`src/rtl/bc_mac_pkg.sv`:
```
// bc_mac_pkg: shared BC-MAC row geometry and drain FSM state encoding
package bc_mac_pkg;
  localparam int SEG_W = 4;
  localparam int NUM_SEG = 4;
  localparam int OUT_W = SEG_W * NUM_SEG;
  typedef enum logic [1:0] {
    ST_IDLE  = 2'd0,
    ST_DRAIN = 2'd1,
    ST_HOLD  = 2'd2
  } state_t;
endpackage

```
`src/rtl/bc_mac_drain_round_sat.sv`:
```
// bc_round_sat: unsigned truncate, optional round-half-up, saturate on carry-out
module bc_round_sat #(
  parameter int OUT_W = 16,
  parameter int TRUNC = 0,
  parameter int RND = 0,
  localparam int RES_W = OUT_W - TRUNC
) (
  input  logic [OUT_W-1:0] w,
  output logic [RES_W-1:0] res
);
  logic rbit;
  logic [RES_W:0] sum;
  generate
    if (RND != 0 && TRUNC > 0) begin : g_rnd
      assign rbit = w[TRUNC-1];
    end else begin : g_nornd
      assign rbit = 1'b0;
    end
  endgenerate
  assign sum = {1'b0, w[OUT_W-1:TRUNC]} + {{RES_W{1'b0}}, rbit};
  assign res = sum[RES_W] ? '1 : sum[RES_W-1:0];
endmodule

```
`src/rtl/bc_mac_drain.sv`:
```
// bc_mac_drain: drains a BC-MAC row's sumout chain LSB-first and presents one post-processed word per drain
module bc_mac_drain #(
  parameter int SEG_W = bc_mac_pkg::SEG_W,
  parameter int NUM_SEG = bc_mac_pkg::NUM_SEG,
  parameter int TRUNC = 0,
  parameter int RND = 0,
  localparam int OUT_W = SEG_W * NUM_SEG,
  localparam int RES_W = OUT_W - TRUNC
) (
  input  logic             clk,
  input  logic             rst_n,
  input  logic             start,
  input  logic             abort,
  input  logic             ser_in,
  output logic             sft_en,
  output logic             sft_in,
  output logic             act_gate,
  output logic             busy,
  output logic [RES_W-1:0] res_data,
  output logic             res_valid,
  input  logic             res_ready
);
  import bc_mac_pkg::*;
  localparam int CW = $clog2(OUT_W);
  state_t state;
  logic [CW-1:0] cnt;
  logic [OUT_W-1:0] cap, nxt;
  logic [RES_W-1:0] f_res;
  assign nxt = {ser_in, cap[OUT_W-1:1]};
  bc_round_sat #(.OUT_W(OUT_W), .TRUNC(TRUNC), .RND(RND)) u_rs (.w(nxt), .res(f_res));
  assign sft_en = state == ST_DRAIN;
  assign act_gate = state == ST_DRAIN;
  assign busy = state == ST_DRAIN;
  assign res_valid = state == ST_HOLD;
  assign sft_in = 1'b0;
  always_ff @(posedge clk or negedge rst_n)
    if (!rst_n) begin
      state <= ST_IDLE;
      cnt <= '0;
      cap <= '0;
      res_data <= '0;
    end else
      case (state)
        ST_IDLE: if (start) begin
          state <= ST_DRAIN;
          cnt <= '0;
        end
        ST_DRAIN: if (abort) state <= ST_IDLE;
        else begin
          cap <= nxt;
          cnt <= cnt + CW'(1);
          if (cnt == CW'(OUT_W - 1)) begin
            state <= ST_HOLD;
            res_data <= f_res;
          end
        end
        ST_HOLD: if (res_ready) begin
          state <= start ? ST_DRAIN : ST_IDLE;
          cnt <= '0;
        end
        default: state <= ST_IDLE;
      endcase
endmodule

```
`config.mk`:
```
export PLATFORM = ihp-sg13g2
export DESIGN_NAME = bc_mac_drain
export DESIGN_NICKNAME = d
export VERILOG_FILES = /design/src/rtl/bc_mac_pkg.sv /design/src/rtl/bc_mac_drain_round_sat.sv /design/src/rtl/bc_mac_drain.sv
export SDC_FILE = /design/constraint.sdc
export NUM_CORES = 1
export LEC_CHECK = 0
export ABC_CLOCK_PERIOD_IN_PS = 1100
export BUFFER_PORTS_ARGS = -buffer_cell sg13g2_buf_2
export CAP_MARGIN = 20
export CORE_UTILIZATION = 49
export DETAILED_ROUTE_END_ITERATION = 6
export GPL_TIMING_DRIVEN = 1
export PLACE_DENSITY_LB_ADDON = 0.25
export SETUP_SLACK_MARGIN = 0.3
export SLEW_MARGIN = 20
export SYNTH_ARGS = -nofsm -noshare
export SYNTH_HDL_FRONTEND = slang
export SYNTH_SLANG_ARGS = --single-unit
export TNS_END_PERCENT = 10
```
`constraint.sdc`:
```
create_clock -name clk -period 1.1 [get_ports clk]
set_input_delay 0.055 -clock clk [delete_from_list [all_inputs] [get_ports clk]]
set_output_delay 0.055 -clock clk [all_outputs]
set_load 0.03 [all_outputs]
```
==> results of run 1 <==
==> worst max-delay path by stage <==
| stage | from | end | slack, ns |
|---|---|---|---|
| after global placement | cnt[1] | res_data[1] | 0.10 |
| after CTS | cnt[1] | res_data[15] | 0.13 |
| after floorplan | cnt[2] | res_data[10] | 0.05 |
| after detailed placement | cnt[1] | res_data[3] | 0.05 |
| after global routing | cnt[2] | res_data[15] | 0.04 |
| final | cnt[1] | res_data[15] | 0.09 |
==> power groups by stage <==
stage	clock network, W	logic, W	registers [W]
CTS	0.000675	0.000269	0.00222
detailed placement	0	0.000253	0.00224
finish	0.000661	0.000269	0.00221
global placement	0	0.000244	0.00223
floorplan	0	0.000186	0.00220
global route	0.000734	0.000289	0.00224
==> registers in the layout, indices dropped and copies added (netlist names) <==
signal and count:
state 2, res_data 16, cap 15, cnt 4
==> layer usage <==
layer	track usage	up-vias	wire [um]	share of wire
Metal1	-	509	-	-
Metal2	0.144	412	2430	0.57
Metal3	0.0742	13	1740	0.41
Metal4	0	0	67	0.016
Metal5	0	-	0	0
==> what timing repair did <==
item,in CTS,in global routing
gates resized for setup,11,1
endpoints found under the setup margin,39,40
hold buffers,0,0
pin swaps,2,2
setup buffers,6,3
==> through the flow <==
stage / util / cell area [um^2] / worst slack [ns] / instances
detailed placement: 0.568 / 3060 / 0.0480 / 137
global placement: 0.568 / 3060 / 0.103 / 137
finish: 0.624 / 3350 / 0.0934 / 162
global route: 0.624 / 3350 / 0.0370 / 162
floorplan: - / 2800 / 0.0483 / 107
CTS: 0.619 / 3330 / 0.125 / 159
==> cell families after synthesis <==
group                  after synthesis  share of synthesized area
AO/OA/AOI/OAI                        7                     0.0299
flip-flops                          37                      0.649
AND/OR/NAND/NOR                     17                     0.0636
multiplexers                        33                      0.219
other                                1                    0.00260
XOR/XNOR                             1                    0.00519
buffers and inverters               11                     0.0312
==> critical path, stage by stage (launching register included) <==
cell and delay, ns:
dfrbpq_2 0.19, nand4_1 0.17, nor3_2 0.14, buf_2 0.14
buf_8 0.09, mux2_2 0.17
==> layout make-up <==
type | count | area share
clock buffers | 13 | 0.0476
clock inverters | 3 | 0.00487
inverters | 6 | 0.00973
multi-input cells | 58 | 0.264
flip-flops and latches | 37 | 0.542
tie cells | 1 | 0.00216
repair buffers | 44 | 0.129
==> layout by cell type (no fill, tap or decap), drive strengths merged, types with 2 or more instances in the layout <==
master / netlist / routed
dfrbpq: 37 / 37
a21oi: 2 / 2
a221oi: 2 / 2
nor2: 2 / 2
nand2b: 3 / 3
inv: 6 / 9
nand3: 2 / 2
nor3: 2 / 2
nor2b: 2 / 2
a21o: 2 / 2
buf: 5 / 57
mux2: 33 / 33
==> qor.txt, run 1 <==
Outcome -> complete, no violations
Initial antenna violation count -> 0
Gr usage total -> 0.0522
Setup CP Type -> reg -> reg
Gate Count Post-Synth -> 107
Vias in the first global route -> 1069
H-tree depth -> 3
Grt ovf -> 0
Cell taking the most area after synthesis -> dfrbpq_1
Post-DP HPWL -> 3.09 mm
CP endpoint kind -> register
Flop-to-flop setup slack -> 0.09 ns
#FFs+latches synth -> 37
Leak -> 149 nW
NetSw -> 0.000533 W
Crit-path max FO -> 6
Clk root buf -> buf_4
Chip Width -> 111 um
Hold path startpoint -> start
Share of post-route cells with drive strength above 1 -> 0.358
Tap cells -> 0
Distinct cells, synth -> 27
First-pass GRT wire length -> 6.76 mm
Iter 0 DRT Violations -> 48
Hold depth -> 3
RePlAce Congestion -> 0.476
Peak Freq -> 0.993 GHz
Hold Vio Cnt, Final -> 0
Yosys warnings -> 1
Clock power frac -> 0.210
Hold WC Path Type -> in -> reg
Seq/Total Area, Yosys -> 0.649
Yosys top cell area share -> 0.649
Die area -> 12200 um^2
Core area -> 5380 um^2
CP Launch Type -> register
Critical Path AT -> 1.11 ns
Vias -> 934
FF+latch area -> 1820 um^2
Reg2reg end -> res_data[15]
Maximum clock path buffer count -> 2
Count leader, synth -> dfrbpq_1
DRC viols -> 0
Net switching fraction of the power -> 0.170
Cell row count -> 19
Fill cells -> 260
Fin nets -> 163
Multi-input gate area -> 887 um^2
Total Power -> 0.00314 W
Vias/cell -> 5.77
Final setup TNS -> 0 ns
Post-Route WL -> 4.23 mm
WP data required -> 1.21 ns
Clock Skews -> 0.00243 ns
Logic gate share of total power -> 0.086
Max-fanout violation count -> 0
TritonCTS buffer count -> 9
Antenna-violating nets left -> 0
Top post-synthesis cells by area -> dfrbpq_1, mux2_1, mux2_2
Post-Syn Area -> 2790 um^2
Fraction of the cycle the final worst path needs -> 0.915
Minimum period implied by the final worst setup slack -> 1.01 ns
Reg2reg start -> cnt[1]
Hold Path Sink -> state[0]
Number of max-cap violations -> 0
Syn_nets -> 113
Area delta synth->final -> 20.1%
WL/cell -> 26.1 um
Clock slew at reported path FFs -> 0.04 ns
Worst slew pin tran -> 0.218 ns
Avg Inst Size Synth -> 26.1 um^2
RSZ-0062 raised after global routing -> yes
Clock latency on the worst-skew pair -> 0.22 ns
Pre-antenna DRT Iters -> 4
PD cells -> 937 nW/um^2
Die Ht -> 111 um
Initial Util -> 0.520
Internal Pwr Total -> 0.00261 W
N_diodes -> 0
Peak supply drop -> 5.32 mV
Most common library cells after synthesis -> dfrbpq_1, mux2_1, mux2_2
Largest net degree at the start of global routing -> 9
Final slew viol count -> 0
CTS tree -> built
Top-level port count -> 27
FF-to-FF path depth -> 5
Input/output buffers -> 25
Dominant synthesized flop cell -> dfrbpq_1
Finish-stage setup viols -> 0
Seq pwr share -> 0.704
Min Hold Slack -> 0.0200 ns
Slew HR -> 0.913
Clock sinks -> 37
No activity file was read; power rests on OpenSTA's default activity.
==> inputs of run 2 (changes only) <==
Settings changed: CORE_ASPECT_RATIO set to 1.5, CORE_UTILIZATION 49 to 35, CTS_CLUSTER_SIZE set to 6, GPL_TIMING_DRIVEN 1 to 0.
==> qor.txt, run 2 (synthesized netlist as in run 1, its figures left out) <==
H-tree depth -> 3 (unchanged)
Hold path startpoint -> start
Clk root buf -> buf_4
Leak -> 285 nW (+90%)
Initial antenna violation count -> 0 (unchanged)
CP endpoint kind -> register
Metal2 WL -> 2.69 mm (+11%)
RePlAce Congestion -> 0.484 (+1.7%)
Chip Width -> 108 um (-2.3%)
NetSw -> 0.000535 W (+0.47%)
Core area -> 7670 um^2 (+43%)
Failing checks -> setup timing
Wire length on Metal4 -> 61 um (-9.0%)
Seq pwr share -> 0.704 (about the same)
Vias in the first global route -> 1083 (+1.3%)
Net switching fraction of the power -> 0.170 (+0.000825)
Die area -> 15600 um^2 (+28%)
RSZ-0062 raised after global routing -> yes
Input/output buffers -> 25 (unchanged)
First-pass GRT wire length -> 7.14 mm (+5.7%)
DRC viols -> 0 (unchanged)
TritonCTS buffer count -> 9 (unchanged)
Final slew viol count -> 0 (unchanged)
Fill cells -> 458 (+76%)
Tap cells -> 0 (unchanged)
Commonest non-fill, non-tap cells in the layout -> dfrbpq_1, buf_2, mux2_1
Most common cell after layout, fill and taps aside -> dfrbpq_1
Dpl cell area -> 3080 um^2 (+0.89%)
Die Ht -> 144 um (+31%)
Biggest regs -> res_data: 16 flops, cap: 15 flops, cnt: 4 flops
Fin nets -> 169 (+3.7%)
Share of post-route cells with drive strength above 1 -> 0.335 (-0.0227)
Reg2reg start -> cnt[0]
Hold WC Path Type -> in -> reg
Post-Route WL -> 4.60 mm (+8.7%)
Grt ovf -> 0 (unchanged)
CTS tree -> built
Peak Freq -> 0.906 GHz (-8.8%)
Clock Skews -> 0.00487 ns (+0.00243 ns)
Largest register FFs -> 16 (unchanged)
Internal Pwr Total -> 0.00261 W (-0.12%)
Iter 0 DRT Violations -> 112 (+130%)
WP data required -> 1.20 ns (about the same)
Outcome -> finished, violations left
PD cells -> 918 nW/um^2 (-2.0%)
Area delta synth->final -> 22.5%
Setup crit start -> cnt[0]
Top routing layer used -> Metal4
Finished Cell Area -> 3420 um^2 (+2.1%)
Final setup TNS -> -0.0106 ns (-0.0106 ns)
Vias/cell -> 5.98 (+3.8%)
Setup slack after layout -> -0.00404 ns (-0.0974 ns)
Initial Util -> 0.364 (-0.155)
Cell row count -> 28 (+9)
Minimum period implied by the final worst setup slack -> 1.10 ns (+0.0974 ns)
Clock power frac -> 0.207 (-0.003)
Clock sinks -> 37 (unchanged)
Top-level port count -> 27 (unchanged)
Hold Vio Cnt, Final -> 0 (unchanged)
Gr usage total -> 0.0438 (-0.00849)
Crit path cell chain -> nand4_1 -> nor3_2 -> buf_8 -> buf_16 -> mux2_1
Crit-path max FO -> 8 (+2)
Clock latency on the worst-skew pair -> 0.22 ns (about the same)
Finish-stage setup viols -> 5 (+5)
Worst slew pin tran -> 0.246 ns (+0.0280 ns)
Count of non-filler cells in the finished layout -> 167 (+3.1%)
Critical Path AT -> 1.21 ns (+0.10 ns)
CP Launch Type -> register
DR WL Metal3 -> 1.85 mm (+6.7%)
Setup CP Type -> reg -> reg
Largest net degree at the start of global routing -> 9 (unchanged)
Peak supply drop -> 10.8 mV (+100%)
CP max stage delay -> 0.22 ns (+0.03 ns)
Total Power -> 0.00314 W (about the same)
Antenna-violating nets left -> 0 (unchanged)
Maximum clock path buffer count -> 2 (unchanged)
Fraction of the cycle the final worst path needs -> 1.00 (+0.0885)
Slew HR -> 0.902 (-0.0112)
Cell Count Post-Placement -> 140 (+2.2%)
Logic gate share of total power -> 0.089 (+0.003)
Vias -> 999 (+7.0%)
Pre-antenna DRT Iters -> 4 (unchanged)
Max-fanout violation count -> 0 (unchanged)
Clock slew at reported path FFs -> 0.04 ns (about the same)
Slowest CP cell -> nor3_2
Setup WS pre-CTS -> -0.403 ns (-0.451 ns)
N_diodes -> 0 (unchanged)
Reg with most FFs -> res_data
WL/cell -> 27.6 um (+5.4%)
Post-DP HPWL -> 3.14 mm (+1.6%)
Number of max-cap violations -> 0 (unchanged)
run 2: cell types whose count changed in the layout (fill, tap and decap cells not counted):
cell,change
inv_2,+1
buf_1,+9
dfrbpq_2,+1
dfrbpq_1,-1
buf_16,+1
buf_2,-5
inv_1,-1
run 2: power groups by stage:
stage | clock network (W) | logic [W] | registers, W
detailed placement | 0 | 0.000252 | 0.00224
CTS | 0.000669 | 0.000263 | 0.00222
floorplan | 0 | 0.000186 | 0.00220
global placement | 0 | 0.000239 | 0.00223
global route | 0.000724 | 0.000304 | 0.00224
finish | 0.000650 | 0.000279 | 0.00221
run 2: worst max-delay path: cells and delay by family (launching register included):
| kind | cells | cell delay [ns] |
|---|---|---|
| and+or+nand+nor | 2 | 0.43 |
| DFF | 1 | 0.19 |
| muxes | 1 | 0.15 |
| buffers and inverters | 2 | 0.21 |
run 2: what timing repair did:
action	CTS	global route
gates cloned	0	0
hold endpoints to repair	0	0
hold buffers	0	0
setup buffers	8	4
pin swaps	3	2
gates resized for setup	10	5
endpoints found under the setup margin	40	41
run 2: stage by stage:
stage / hold slack [ns] / utilization
finish: 0.0195 / 0.446
global route: 0.0100 / 0.446
CTS: 0.00887 / 0.438
detailed placement: 0.248 / 0.402
global placement: 0.246 / 0.394
floorplan: 0.152 / -
run 2: final cells by class:
| cell class | instances | area [um^2] | area share |
|---|---|---|---|
| sequential | 37 | 1820 | 0.532 |
| multi-input combinational | 58 | 887 | 0.259 |
| timing repair buffer | 45 | 450 | 0.131 |
| clock buffer | 12 | 152 | 0.0445 |
| buffer | 5 | 54.4 | 0.0159 |
| inverter | 6 | 34.5 | 0.0101 |
| clock inverter | 3 | 16.3 | 0.00477 |
| tie | 1 | 7.26 | 0.00212 |
run 2: worst paths after layout:
check	end	slack, ns	cells past startpoint
setup / recovery	res_data[9]	-0.004	5
hold / removal	state[0]	0.02	3
setup reg to reg	res_data[9]	-0.004	5
hold reg to reg	res_data[6]	0.32	1
max in group asynchronous	res_data[10]	0.46	4
min in group asynchronous	res_data[4]	0.16	2
run 2: per-layer routing:
metal	up-vias	global-route usage
Metal5	-	0
Metal4	0	0
Metal3	22	0.0676
Metal2	453	0.111
Metal1	524	-
==> inputs of run 3 (changes only) <==
==> constraint.sdc (replaced) <==
create_clock -name clk -period 1.1 [get_ports clk]
set_input_delay 0.22 -clock clk [delete_from_list [all_inputs] [get_ports clk]]
set_output_delay 0.22 -clock clk [all_outputs]
set_load 0.03 [all_outputs]
==> qor.txt, run 3 (synthesized netlist as in run 1, its figures left out) <==
Outcome -> complete, no violations
Slew HR -> 0.903 (+0.00134)
Fraction of the cycle the final worst path needs -> 0.943 (-0.0607)
Leak -> 282 nW (-1.0%)
Maximum clock path buffer count -> 2 (unchanged)
Die area -> 15600 um^2 (unchanged)
Peak Freq -> 0.964 GHz (+6.4%)
N_diodes -> 0 (unchanged)
Peak supply drop -> 10.8 mV (about the same)
Post-Route WL -> 4.67 mm (+1.4%)
RePlAce Congestion -> 0.484 (unchanged)
Largest net degree at the start of global routing -> 9 (unchanged)
Cell row count -> 28 (unchanged)
Gr usage total -> 0.0440 (+0.000199)
Vias/cell -> 6.01 (+0.40%)
Pre-antenna DRT Iters -> 4 (unchanged)
Flop-to-flop setup slack -> 0.06 ns (+0.07 ns)
DRC viols -> 0 (unchanged)
Hold Vio Cnt, Final -> 0 (unchanged)
Tap cells -> 0 (unchanged)
PD cells -> 908 nW/um^2 (-1.1%)
Most common cell after layout, fill and taps aside -> dfrbpq_1
Core area -> 7670 um^2 (unchanged)
WL/cell -> 27.1 um (-1.5%)
TritonCTS buffer count -> 9 (unchanged)
Die Ht -> 144 um (unchanged)
Setup crit start -> cnt[0]
Clock sinks -> 37 (unchanged)
CP endpoint kind -> register
Number of max-cap violations -> 0 (unchanged)
Vias -> 1033 (+3.4%)
Initial Util -> 0.364 (unchanged)
Input/output buffers -> 25 (unchanged)
Chip Width -> 108 um (unchanged)
Final slew viol count -> 0 (unchanged)
Hold WC Path Type -> in -> reg
Setup slack after layout -> 0.0628 ns (+0.0668 ns)
Iter 0 DRT Violations -> 126 (+13%)
Clock latency on the worst-skew pair -> 0.22 ns (about the same)
Commonest non-fill, non-tap cells in the layout -> dfrbpq_1, buf_2, mux2_1
Critical Path AT -> 1.14 ns (-0.07 ns)
Finish-stage setup viols -> 0 (-5)
Clock slew at reported path FFs -> 0.04 ns (about the same)
Post-DP HPWL -> 3.14 mm (unchanged)
Worst Setup EP -> res_data[9]
Setup WS pre-CTS -> -0.403 ns (unchanged)
Share of post-route cells with drive strength above 1 -> 0.337 (+0.00188)
Area delta synth->final -> 24.9%
Worst slew pin tran -> 0.242 ns (-0.00337 ns)
Reg2reg end -> res_data[9]
Biggest regs -> res_data: 16 flops, cap: 15 flops, cnt: 4 flops
Vias in the first global route -> 1083 (unchanged)
Max-fanout violation count -> 0 (unchanged)
FF-to-FF path depth -> 5 (unchanged)
Reg with most FFs -> res_data
Antenna-violating nets left -> 0 (unchanged)
Largest register FFs -> 16 (unchanged)
Fin nets -> 174 (+3.0%)
CTS tree -> built
Crit-path max FO -> 8 (unchanged)
First-pass GRT wire length -> 7.19 mm (+0.70%)
Grt ovf -> 0 (unchanged)
Reg2reg start -> cnt[0]
H-tree depth -> 3 (unchanged)
CP Launch Type -> register
Total Power -> 0.00317 W (+0.85%)
Minimum period implied by the final worst setup slack -> 1.04 ns (-0.0668 ns)
Setup CP Type -> reg -> reg
Clk root buf -> buf_4
WP data required -> 1.20 ns (about the same)
Top-level port count -> 27 (unchanged)
Initial antenna violation count -> 0 (unchanged)
Clock Skews -> 0.00369 ns (-0.00117 ns)
RSZ-0062 raised after global routing -> yes
==> run 3: cell count changes in the layout (fill, tap and decap cells not counted) <==
cell and change:
buf_8 +2, buf_1 +3, inv_2 -1, inv_4 +1
buf_2 +1, buf_4 -1
==> run 3: how the worst min path moves through the flow <==
stage	slack [ns]	depth (start not counted)	start	to
final	0.19	3	start	state[0]
after global routing	0.18	3	start	state[0]
after CTS	0.17	3	start	state[0]
after detailed placement	0.31	1	res_data[11]	res_data[11]
after global placement	0.31	1	res_data[14]	res_data[14]
after floorplan	0.30	1	cap[1]	cap[1]
==> run 3: critical path: stages (launching register included) <==
cell and delay (ns):
dfrbpq_2 0.19, nand4_1 0.18, nor3_2 0.19, buf_8 0.13
buf_16 0.07, mux2_1 0.15
==> run 3: final cells by class <==
type,count,area (um^2)
plain buffers,5,58.1
clock buffers,12,152
clock inverters,3,16.3
flip-flops and latches,37,1820
fillers,453,4180
multi-input cells,58,887
repair buffers,50,510
inverters,6,38.1
tie cells,1,7.26
==> run 3: power by group <==
group / total [W] / switching (W) / internal (W)
clock network: 0.000649 / 0.000311 / 0.000338
registers: 0.00221 / 0.000101 / 0.00211
logic: 0.000307 / 0.000130 / 0.000177
total: 0.00317 / 0.000542 / 0.00263
==> run 3: repair_timing <==
item,in CTS,in global routing
endpoints found under the hold margin,0,0
hold buffers,0,0
setup buffers,9,8
gates resized for setup,14,7
pin swaps,3,2
setup endpoints to repair,49,61
==> run 3: through the flow <==
step / hold WS (ns) / std cells / setup TNS, ns / util / area [um^2]
finish: 0.186 / 172 / 0 / 0.455 / 3490
global route: 0.175 / 172 / -0.00506 / 0.455 / 3490
CTS: 0.174 / 164 / 0 / 0.441 / 3380
detailed placement: 0.309 / 140 / -4.65 / 0.402 / 3080
global placement: 0.310 / 132 / -1.67 / 0.394 / 3020
floorplan: 0.299 / 107 / 0 / - / 2800
==> run 3: per-layer routing <==
metal | routed length, um | part of all wire | track usage | up-vias
Metal1 | - | - | - | 533
Metal2 | 2640 | 0.57 | 0.112 | 471
Metal3 | 1910 | 0.41 | 0.0676 | 29
Metal4 | 110 | 0.024 | 0 | 0
Metal5 | 0 | 0 | 0 | -
